**config.mk**
```make
export PLATFORM = asap7
export DESIGN_NAME = mu0_core_p
export DESIGN_NICKNAME = d
export VERILOG_FILES = /design/src/rtl/mu0_core_p.sv
export SDC_FILE = /design/constraint.sdc
export NUM_CORES = 1
export LEC_CHECK = 0
export BUFFER_PORTS_ARGS = -buffer_cell BUFx4_ASAP7_75t_R
export CORE_UTILIZATION = 60
export CORNER = BC
export DETAILED_ROUTE_END_ITERATION = 16
export HOLD_SLACK_MARGIN = 3.0
export PLACE_DENSITY = 0.95
export SLEW_MARGIN = 20
export SYNTH_ARGS = -nofsm -noshare
export SYNTH_HDL_FRONTEND = slang
export SYNTH_SLANG_ARGS = --single-unit
```
**constraint.sdc**
```tcl
# times in ps, capacitances in fF
create_clock -name Clk -period 1050 [get_ports Clk]
set_clock_uncertainty 20 [all_clocks]
set_input_delay 52.5 -clock Clk [delete_from_list [all_inputs] [get_ports Clk]]
set_output_delay 52.5 -clock Clk [all_outputs]
set_load 5 [all_outputs]
```
**src/rtl/mu0_core_p.sv**
```systemverilog
// ---------------------------------------------------------------------------
// mu0_core_p : parametrised MU0 processor core with a memory ready handshake.
//
// This is a three-state control unit (FETCH / EXEC / HALT) with stallable
// memory accesses. An access completes at the rising edge where Ack is high.
//
// Parameters
//   DATA_W : data, accumulator and instruction width (>= 8)
//   ADDR_W : address / PC width. Must equal DATA_W-4, because the opcode is
//            always the top nibble of IR.
//
// Ports
//   Clk     : clock; all state changes on the rising edge
//   reset_n : asynchronous active-low reset
//   DIn     : read data, captured when Rd and Ack are both high
//   Ack     : memory ready; completes the current Rd/Wr access
//   Go      : restart request, honoured only while halted
//   Addr    : memory address (PC unless an operand access is in progress)
//   Rd / Wr : read / write request, never both high
//   DOut    : write data, always equal to Acc
//   Halted  : high in the HALT state
//   PC, IR, Acc : architectural registers
// ---------------------------------------------------------------------------
module mu0_core_p #(
    parameter int DATA_W = 16,
    parameter int ADDR_W = DATA_W - 4
) (
    input  logic              Clk,
    input  logic              reset_n,
    input  logic [DATA_W-1:0] DIn,
    input  logic              Ack,
    input  logic              Go,
    output logic [ADDR_W-1:0] Addr,
    output logic              Rd,
    output logic              Wr,
    output logic [DATA_W-1:0] DOut,
    output logic              Halted,
    output logic [ADDR_W-1:0] PC,
    output logic [DATA_W-1:0] IR,
    output logic [DATA_W-1:0] Acc
);

    typedef enum logic [1:0] {
        ST_FETCH = 2'd0,
        ST_EXEC  = 2'd1,
        ST_HALT  = 2'd2
    } state_t;

    localparam logic [3:0] OP_LDA = 4'h0;
    localparam logic [3:0] OP_STA = 4'h1;
    localparam logic [3:0] OP_ADD = 4'h2;
    localparam logic [3:0] OP_SUB = 4'h3;
    localparam logic [3:0] OP_JMP = 4'h4;
    localparam logic [3:0] OP_JGE = 4'h5;
    localparam logic [3:0] OP_JNE = 4'h6;
    localparam logic [3:0] OP_STP = 4'h7;
    localparam logic [3:0] OP_AND = 4'h8;
    localparam logic [3:0] OP_OR  = 4'h9;
    localparam logic [3:0] OP_LDI = 4'hA;

    localparam logic [ADDR_W-1:0] PC_ONE = {{(ADDR_W-1){1'b0}}, 1'b1};

    state_t              state_r;
    logic [ADDR_W-1:0]   pc_r;
    logic [DATA_W-1:0]   ir_r;
    logic [DATA_W-1:0]   acc_r;

    logic [3:0]          opcode_s;
    logic [ADDR_W-1:0]   operand_s;
    logic                mem_op_s;
    logic [ADDR_W-1:0]   addr_s;
    logic                rd_s;
    logic                wr_s;
    logic                halted_s;

    // Opcodes that touch data memory and therefore wait for Ack in EXEC.
    function automatic logic is_mem_op(input logic [3:0] op);
        case (op)
            OP_LDA, OP_STA, OP_ADD, OP_SUB, OP_AND, OP_OR: is_mem_op = 1'b1;
            default:                                       is_mem_op = 1'b0;
        endcase
    endfunction

    assign opcode_s  = ir_r[DATA_W-1 -: 4];
    assign operand_s = ir_r[ADDR_W-1:0];
    assign mem_op_s  = is_mem_op(opcode_s);

    // Bus request decode: depends only on state, IR and PC (no DIn path).
    always_comb begin
        rd_s     = 1'b0;
        wr_s     = 1'b0;
        addr_s   = pc_r;
        halted_s = 1'b0;
        case (state_r)
            ST_FETCH: begin
                rd_s = 1'b1;
            end
            ST_EXEC: begin
                if (mem_op_s) begin
                    addr_s = operand_s;
                    if (opcode_s == OP_STA) begin
                        wr_s = 1'b1;
                    end else begin
                        rd_s = 1'b1;
                    end
                end else begin
                    addr_s = pc_r;
                end
            end
            ST_HALT: begin
                halted_s = 1'b1;
            end
            default: begin
                addr_s = pc_r;
            end
        endcase
    end

    // Control FSM and architectural register updates.
    always_ff @(posedge Clk or negedge reset_n) begin
        if (!reset_n) begin
            state_r <= ST_FETCH;
            pc_r    <= {ADDR_W{1'b0}};
            ir_r    <= {DATA_W{1'b0}};
            acc_r   <= {DATA_W{1'b0}};
        end else begin
            case (state_r)
                ST_FETCH: begin
                    if (Ack) begin
                        ir_r    <= DIn;
                        pc_r    <= pc_r + PC_ONE;
                        state_r <= ST_EXEC;
                    end
                end
                ST_EXEC: begin
                    // Memory operations stay in EXEC until Ack; the rest finish now.
                    if (!mem_op_s || Ack) begin
                        state_r <= ST_FETCH;
                    end
                    case (opcode_s)
                        OP_LDA: if (Ack) acc_r <= DIn;
                        OP_ADD: if (Ack) acc_r <= acc_r + DIn;
                        OP_SUB: if (Ack) acc_r <= acc_r - DIn;
                        OP_AND: if (Ack) acc_r <= acc_r & DIn;
                        OP_OR:  if (Ack) acc_r <= acc_r | DIn;
                        OP_JMP: pc_r <= operand_s;
                        OP_JGE: if (!acc_r[DATA_W-1]) pc_r <= operand_s;
                        OP_JNE: if (acc_r != {DATA_W{1'b0}}) pc_r <= operand_s;
                        OP_LDI: acc_r <= {{(DATA_W-ADDR_W){1'b0}}, operand_s};
                        OP_STP: state_r <= ST_HALT;
                        default: begin
                            // STA only waits for Ack; B..F are NOPs.
                        end
                    endcase
                end
                ST_HALT: begin
                    if (Go) begin
                        state_r <= ST_FETCH;
                    end
                end
                default: begin
                    state_r <= ST_FETCH;
                end
            endcase
        end
    end

    assign Addr   = addr_s;
    assign Rd     = rd_s;
    assign Wr     = wr_s;
    assign Halted = halted_s;
    assign DOut   = acc_r;
    assign PC     = pc_r;
    assign IR     = ir_r;
    assign Acc    = acc_r;

endmodule

```
* Word-level counts from Yosys, hierarchy flattened
Cells that the tools add are included.
** Word-level totals
- Bits in registers :: 46
- Input port bits :: 20
- Output and inout port bits :: 75
- Logic and storage cells :: 70
** Operators by class
- Add/sub/neg operators :: 3
- Equal/unequal tests :: 23
- Muxes and demuxes :: 26
- Bitwise operators :: 2
- Reduce and logical (&&, ||, !) cells :: 12
** Operators with widths (number)
- 16-bit case mux with 6 select lines :: 1
- 16-bit two-way mux :: 5
- 12-bit two-way mux :: 5
- 12-bit case mux with 3 select lines :: 1
- 12-bit case mux with 2 select lines :: 1
- 16-bit adder :: 1
- 16-bit AND :: 1
- 4-bit by 3-bit == test with 1-bit output (second input constant) :: 4
- 16-bit bitwise OR :: 1
- 16-bit nonzero test :: 1
- 16-bit subtractor :: 1
- 2-bit != test (second input constant) :: 7
- 12-bit by 1-bit adder with 12-bit output (second input constant) :: 1
- 4-bit == test (second input constant) :: 3
- 4-bit by 2-bit == test with 1-bit output (second input constant) :: 2
- 2-bit two-way mux :: 4
- 1-bit two-way mux :: 7
- 7-bit AND reduction :: 1
- 3-bit != test (second input constant) :: 2
- 2-bit case mux with 3 select lines :: 1
- 6-bit nonzero test :: 1
- 6-bit OR reduction :: 1
- 5-bit AND reduction :: 1
- 4-bit by 1-bit == test with 1-bit output (second input constant) :: 1
- 12 further kinds :: 12

* Depth between registers and ports, before layout
Gate-level depths: netlist of the first run.
- Depth after elaboration :: 8
- Depth in mapped cells :: 16
- Depth with buffers taken out :: 14

* Least setup slack after synthesis of the first run
No wires, ideal clock.
- Path type :: reg2reg
- From :: register ir_r[14], in the netlist IR[14]
- To :: register acc_r[14], in the netlist Acc[14]
- Setup time :: 14.7 ps
- Data arrival time :: 346.0 ps
- Data required time :: 1015.3 ps
- Slack :: 669.3 ps
- Cell stages (with the launch flop) :: 17
- Buffers on the path :: 2
- Period minus slack after synthesis :: 380.7 ps
- Cells stage by stage :: DFFASRHQNx1 -> BUFx6f -> INVx3 -> OR4x2 -> BUFx2 -> AND2x2 -> XNOR2x2 -> FAx1 -> INVx1 -> OA31x2 -> OA22x2 -> OAI21x1 -> AOI21x1 -> OA211x2 -> OA21x2 -> XOR2x2 -> AO21x1
** On the way
- Longest elaborated chain between the ends :: 3
- Elaborated cells between the ends (all ways) :: 14
- Classes of those cells :: eq/ne: 10; mux: 1; reduce/logical: 3
** RTL lines
- from (decl) :: line 65 : logic [DATA_W-1:0] ir_r;
- from (signal assigned) :: line 124 : ir_r <= {DATA_W{1'b0}};
- from (signal assigned) :: line 130 : ir_r <= DIn;
- 4-bit == test, or another cell as far along :: line 140 : case (opcode_s)
- 6-bit nonzero test (no line) or 2-bit != test (tied branches)
- 7-bit AND reduction (no line)
- to (signal assigned) :: line 141 : OP_LDA: if (Ack) acc_r <= DIn;
- to (signal assigned) :: line 142 : OP_ADD: if (Ack) acc_r <= acc_r + DIn;
- to (signal assigned) :: line 143 : OP_SUB: if (Ack) acc_r <= acc_r - DIn;
- to (decl) :: line 66 : logic [DATA_W-1:0] acc_r;
Several ways; a longest one is shown, not always the timed one.
A chain may end at the register's enable or synchronous reset.

* Worst setup path in the final report of the first run
- From :: register ir_r[12], in the netlist IR[12]
- To :: register acc_r[14], in the netlist Acc[14]
Same word-level chain as after synthesis.

==> impl_metrics.csv, run 1 <==
group,metric,value,unit
cells_and_area,diodes,0,
detailed_routing,post_drt_wl_per_cell,2.284,um
sta,slew_viol_final,0,
cells_and_area,fillers,529,
sta,finalSetupViolations,0,
die,start_util,61.54,%
sta,hold_viol,0,
cells_and_area,nets,663,
die,rows,38,
setup_path,end_kind,"flop",
power_and_ir_drop,p_per_area,9966,nW/um^2
job,drv_cap,0,
detailed_routing,dr_wl_m3,832,um
logic_synthesis,synth.cell_area,65.80,um^2
setup_path,slowest_stage,"DFFASRHQNx1",
cts,cts_tree,"built",
cts,cts_buffers,5,
logic_synthesis,synthArstFlopShare,100.0,%
die,die_area,155.6,um^2
setup_path,crit_buf_inv,1,
setup_path,worstPathMaxFanout,25,
cells_and_area,final_cell_mix,"BUFx4, AO21x1, INVx1",
hold_path,hold_path_class,"in -> reg",
detailed_routing,vias,5718,
detailed_routing,ant_nets,0,
setup_path,required,1062,ps
cts,clock-root-buffer,"BUFx2",
setup_path,crit_family,"compound AO/OA/AOI/OAI gates",
logic_synthesis,synth.distinct_cells,44,
die,io_pins,95,
hold_path,holdPathStages,3,
detailed_routing,drcViolationCount,0,
detailed_routing,drt_iter0_markers,153,
cts,cts_sinks,46,
logic_synthesis,synthCells,539,
detailed_routing,wl_m4,258,um
cells_and_area,drive_gt1_share,42.92,%
placed_design,io_buffer_count,94,
cts,clk_latency,44,ps
sta,grt_setup_unrepaired,"false",
placed_design,dp_hpwl,1247,um
cts,cts_max_level,2,
cells_and_area,final_common_cell,"BUFx4",
logic_synthesis,ys_ff_latch,46,
cells_and_area,layout.area.seq,17.44,um^2
setup_path,arrival,452,ps
cts,clk_path_buf_depth,2,
cells_and_area,multi_input_area,41.86,um^2
global_route,grt_max_degree,47,
logic_synthesis,seq_area_frac_synth,26.50,%
setup_path,start_kind,"flop",
global_route,grt_pass1_vias,5336,
global_route,grt_pass1_wl,2591,um
sta,timing.fmax,2.275,GHz
sta,worstMarginPinSlew,126.6,ps
sta,relSlewSlack,60.44,%
setup_path,cp.depth,13,
setup_path,crit_path_cell_trace,"OR4x2, AND2x2, XNOR2x2, FAx1, INVx1, OA31x2, OA22x2, OAI21x1, AOI21x1, OA211x2, OA21x2, XOR2x2, AO21x1",
sta,finalSetupTns,0,ps
power_and_ir_drop,ir_drop,4138,uV
cts,path_clk_slew,34,ps
detailed_routing,first_pass_iters,4,
sta,finalCriticalPeriod,439.5,ps
cells_and_area,syn2layout_area_growth,17.02,%
global_route,grt_usage,12.96,%
detailed_routing,routed_wl,1642,um
sta,period_share,41.86,%
placed_design,gp_congestion,0.5844,
die,core,106.9,um^2
logic_synthesis,ys_warn_count,1,
power_and_ir_drop,total_power,767.3,uW
power_and_ir_drop,power.leakage,44.31,nW
setup_path,slowest_delay,96,ps
cts,cts_resized,0,
logic_synthesis,avgSynthCellArea,0.1221,um^2
die,die_h,12.47,um
global_route,grt_overflow_total,0,
die,die_x,12.47,um
status,status,"complete, no violations",
logic_synthesis,synth_top_flop_cell,"DFFASRHQNx1",
setup_path,reg2regPathDepth,13,
setup_path,timing_worst_setup_path_type,"reg -> reg",
detailed_routing,drt-vias-per-instance,7.953,
detailed_routing,m2_length,485,um
[cell families after synthesis]
family | Yosys count | share of synthesized area, %
AOI/OAI and AO/OA | 194 | 32.64
xor gates and xnor gates | 36 | 8.885
adders and majority gates | 15 | 3.102
buffers and inverters | 110 | 9.816
DFF | 46 | 26.50
other | 1 | 0.06647
and+or+nand+nor | 137 | 18.99
[synth_stat cells, types with 2 or more instances]
library cell  instances  share of area [%]
OAI21x1              17                3.0
AND3x1               10                1.3
NOR2x1               16                2.1
XOR2x2                5                1.2
DFFASRHQNx1          46                 27
MAJx2                14                2.8
AO22x1                6                1.2
AND2x2               30                4.0
AND4x1               10                1.6
XNOR2x1               4                1.1
NAND2x1              15                2.0
OA22x2                2               0.44
OAI22x1               4               0.89
AO32x1                6                1.1
OA222x2               7                1.9
AOI22x1               3               0.66
OA211x2              13                2.3
OR2x2                18                2.4
AO21x1               66                8.8
INVx1                62                4.1
OA31x2                2               0.66
BUFx6f                3               0.66
BUFx2                42                4.7
AOI21x1              12                2.1
XNOR2x2              26                6.3
AO221x1               5                1.1
OR3x1                22                2.9
OR4x1                 9                1.4
OA21x2               44                6.8
AND5x1                3               0.53
AO222x2               4                1.1
[metrics by stage]
step                hold slack (ps)  std cells  utilization, %  setup WS [ps]  cell area (um^2)
floorplan                     15.60        584               -          669.3             67.77
global placement              20.53        709           71.15          628.9             76.08
detailed placement            21.12        709           71.15          621.4             76.08
CTS                           5.868        719           72.01          617.3             77.00
global route                  3.315        719           72.01          602.6             77.00
finish                        6.302        719           72.01          610.5             77.00
[where the power goes]
| group | leakage [nW] | switching [mW] | total, mW | internal, mW |
|---|---|---|---|---|
| clock network | 0.571 | 0.0243 | 0.0395 | 0.0151 |
| logic | 38.4 | 0.286 | 0.572 | 0.286 |
| registers | 5.31 | 0.0503 | 0.156 | 0.105 |
| total | 44.3 | 0.361 | 0.767 | 0.406 |
[path summary, 6_finish.rpt]
| path | startpoint | endpoint | slack (ps) |
|---|---|---|---|
| hold reg to reg | PC[3] | PC[3] | 22 |
| min in group asynchronous | reset_n | Acc[15] | 10 |
| setup reg to reg | IR[12] | Acc[14] | 610 |
| hold / removal | Go | state_r[1] | 6 |
| max in group asynchronous | reset_n | PC[10] | 973 |
| setup / recovery | IR[12] | Acc[14] | 610 |
[worst reg2reg max path, delay by kind of cell (launching register included)]
family / cells / stage delay (ps)
AO/OA/AOI/OAI: 7 / 121
XOR/XNOR: 2 / 44
adder cells (fa/ha/maj): 1 / 24
buffers and inverters: 1 / 15
flip-flops: 1 / 96
AND/OR/NAND/NOR: 2 / 110
[layout make-up]
class	count	area share [%]
Tap cell	76	2.878
Clock inverter	1	0.1326
Timing Repair Buffer	96	12.65
Sequential cell	46	22.65
Multi-Input combinational cell	382	54.36
Tie cell	46	2.613
Clock buffer	7	0.8710
Inverter	65	3.844
[layer usage]
| layer | share of wire (%) | up-vias | global-route usage (%) |
|---|---|---|---|
| M7 | 0 | - | 0 |
| M6 | 0 | 0 | 0 |
| M5 | 3.9 | 0 | 3.303 |
| M4 | 16 | 62 | 3.220 |
| M3 | 51 | 582 | 28.21 |
| M2 | 30 | 3036 | 28.16 |
| M1 | - | 2038 | - |
[sequential cells by signal (all words and copies together) (netlist names)]
register,cells
PC,12
Acc,16
state_r,2
IR,16
[repair_timing]
action / in CTS / in global routing
setup buffers: 0 / 0
endpoints found under the hold margin: 15 / 0
hold buffers: 2 / 0
Power figures use the tool's default switching activity.
==> run 2, diff against run 1 <==
--- a/config.mk
+++ b/config.mk
@@ -6,11 +6,11 @@
 export NUM_CORES = 1
 export LEC_CHECK = 0
 export BUFFER_PORTS_ARGS = -buffer_cell BUFx4_ASAP7_75t_R
-export CORE_UTILIZATION = 60
+export CORE_UTILIZATION = 52
 export CORNER = BC
 export DETAILED_ROUTE_END_ITERATION = 16
 export HOLD_SLACK_MARGIN = 3.0
-export PLACE_DENSITY = 0.95
+export PLACE_DENSITY = 0.88
 export SLEW_MARGIN = 20
 export SYNTH_ARGS = -nofsm -noshare
 export SYNTH_HDL_FRONTEND = slang
==> constraint.sdc (replaced) <==
# times in ps, capacitances in fF
create_clock -name Clk -period 370 [get_ports Clk]
set_clock_uncertainty 20 [all_clocks]
set_input_delay 18.5 -clock Clk [delete_from_list [all_inputs] [get_ports Clk]]
set_output_delay 18.5 -clock Clk [all_outputs]
set_load 5 [all_outputs]
==> run 2 against run 1 <==
Clock power increased to 2.7 times the previous value. Via count grew 4.7%. Fmax is 21% higher. Register-to-register slack lost 600 ps. Total power rose to 2.9 times the previous value. Die area is 13% higher. Cell count increased by 7.6%. Sequential cell count is the same. Largest cell class unchanged. Highest routed layer unchanged.
==> impl_metrics.csv, run 2 (synthesized netlist as in run 1, its figures left out) <==
group,metric,value,unit
status,status,"complete, no violations",
cts,cts_resized,0,
global_route,grt_overflow_total,0,
setup_path,start_kind,"flop",
detailed_routing,drt_iter0_markers,155,
die,io_pins,95,
cells_and_area,final_common_cell,"BUFx4",
cells_and_area,fillers,684,
hold_path,hold_path_class,"in -> reg",
setup_path,timing_worst_setup_path_type,"reg -> reg",
placed_design,gp_congestion,0.5935,
sta,grt_setup_unrepaired,"false",
cells_and_area,diodes,0,
sta,slew_viol_final,0,
cts,hold_buffers,42,
die,die_area,175.5,um^2
placed_design,dp_hpwl,1294,um
cells_and_area,syn2layout_area_growth,22.96,%
cells_and_area,drive_gt1_share,46.97,%
setup_path,reg2regPathDepth,12,
setup_path,required,381,ps
cts,clock-root-buffer,"BUFx4",
die,die_x,13.25,um
sta,period_share,98.11,%
die,core,123.7,um^2
cts,path_clk_slew,22,ps
cts,cts_tree,"built",
cts,cts_setup_buffers,0,
power_and_ir_drop,total_power,2.204,mW
cts,cts_sinks,46,
cts,cts_max_level,2,
cells_and_area,nets,712,
sta,hold_viol,0,
global_route,grt_max_degree,47,
sta,finalSetupViolations,0,
detailed_routing,drt-vias-per-instance,7.738,
sta,finalCriticalPeriod,363.0,ps
global_route,grt_pass1_wl,2724,um
cts,clk_path_buf_depth,2,
setup_path,end_kind,"flop",
global_route,grt_pass1_vias,5414,
detailed_routing,ant_nets,0,
job,drv_cap,0,
sta,timing.fmax,2.755,GHz
cts,clk_latency,45,ps
die,die_h,13.25,um
global_route,grt_usage,11.87,%
sta,worstMarginPinSlew,161.0,ps
detailed_routing,post_drt_wl_per_cell,2.253,um
detailed_routing,drcViolationCount,0,
power_and_ir_drop,ir_drop,14340,uV
sta,finalSetupTns,0,ps
sta,relSlewSlack,49.68,%
power_and_ir_drop,power.leakage,47.02,nW
detailed_routing,vias,5989,
setup_path,worstPathMaxFanout,24,
cts,cts_buffers,5,
hold_path,holdPathStages,4,
placed_design,io_buffer_count,94,
detailed_routing,first_pass_iters,4,
die,start_util,53.18,%
die,rows,41,
setup_path,arrival,374,ps
power_and_ir_drop,p_per_area,27240,nW/um^2
cells_and_area,final_cell_mix,"BUFx4, AO21x1, INVx1",
detailed_routing,routed_wl,1744,um
## run 2: path summary, 6_finish.rpt
path,start,to,slack [ps]
max in group asynchronous,reset_n,PC[11],287
setup reg to reg,IR[15],Acc[15],7
setup / recovery,IR[15],Acc[15],7
hold / removal,DIn[9],Acc[9],4
hold reg to reg,PC[3],PC[3],22
min in group asynchronous,reset_n,Acc[13],10
## run 2: layer usage
layer / track usage (%) / vias up / routed length, um
M6: 0 / 0 / 0
M3: 25.50 / 567 / 897
M2: 26.75 / 3203 / 554
M7: 0 / - / 0
M5: 3.030 / 0 / 61
M4: 2.406 / 81 / 229
M1: - / 2138 / -
## run 2: final cells by class
type	count	area, um^2	area share (%)
multi-input combinational	382	41.86	51.74
sequential	46	17.44	21.55
timing repair buffer	145	13.50	16.69
inverter	65	2.960	3.658
tap	82	2.391	2.955
tie	46	2.012	2.487
clock buffer	6	0.5832	0.7209
clock inverter	2	0.1604	0.1982
## run 2: critical path: stages, from the launching register on
cell and delay, ps:
DFFASRHQNx1 57, INVx6 12, OR4x2 35, BUFx6f 21
OA21x2 20, XNOR2x1 20, XNOR2x2 31, OA22x2 20
OA31x2 23, OR5x1 31, OA211x2 28, XNOR2x1 10
AO21x2 16
## run 2: power breakdown
part / leakage [nW] / internal, mW / total [mW] / switching, mW
clock network: 0.538 / 0.0393 / 0.108 / 0.0683
logic: 41.2 / 0.832 / 1.68 / 0.845
registers: 5.31 / 0.299 / 0.420 / 0.121
## run 2: metrics by stage
step	area, um^2	hold slack (ps)	setup WS (ps)	utilization [%]	instances
2_1_floorplan	67.84	-18.40	0.3964	-	584
3_3_place_gp	77.10	13.45	18.43	62.31	724
3_5_place_dp	77.10	13.39	15.09	62.31	724
4_1_cts	80.90	3.430	10.57	65.38	774
5_1_grt	80.90	3.064	2.255	65.38	774
6_report	80.90	4.244	6.979	65.38	774
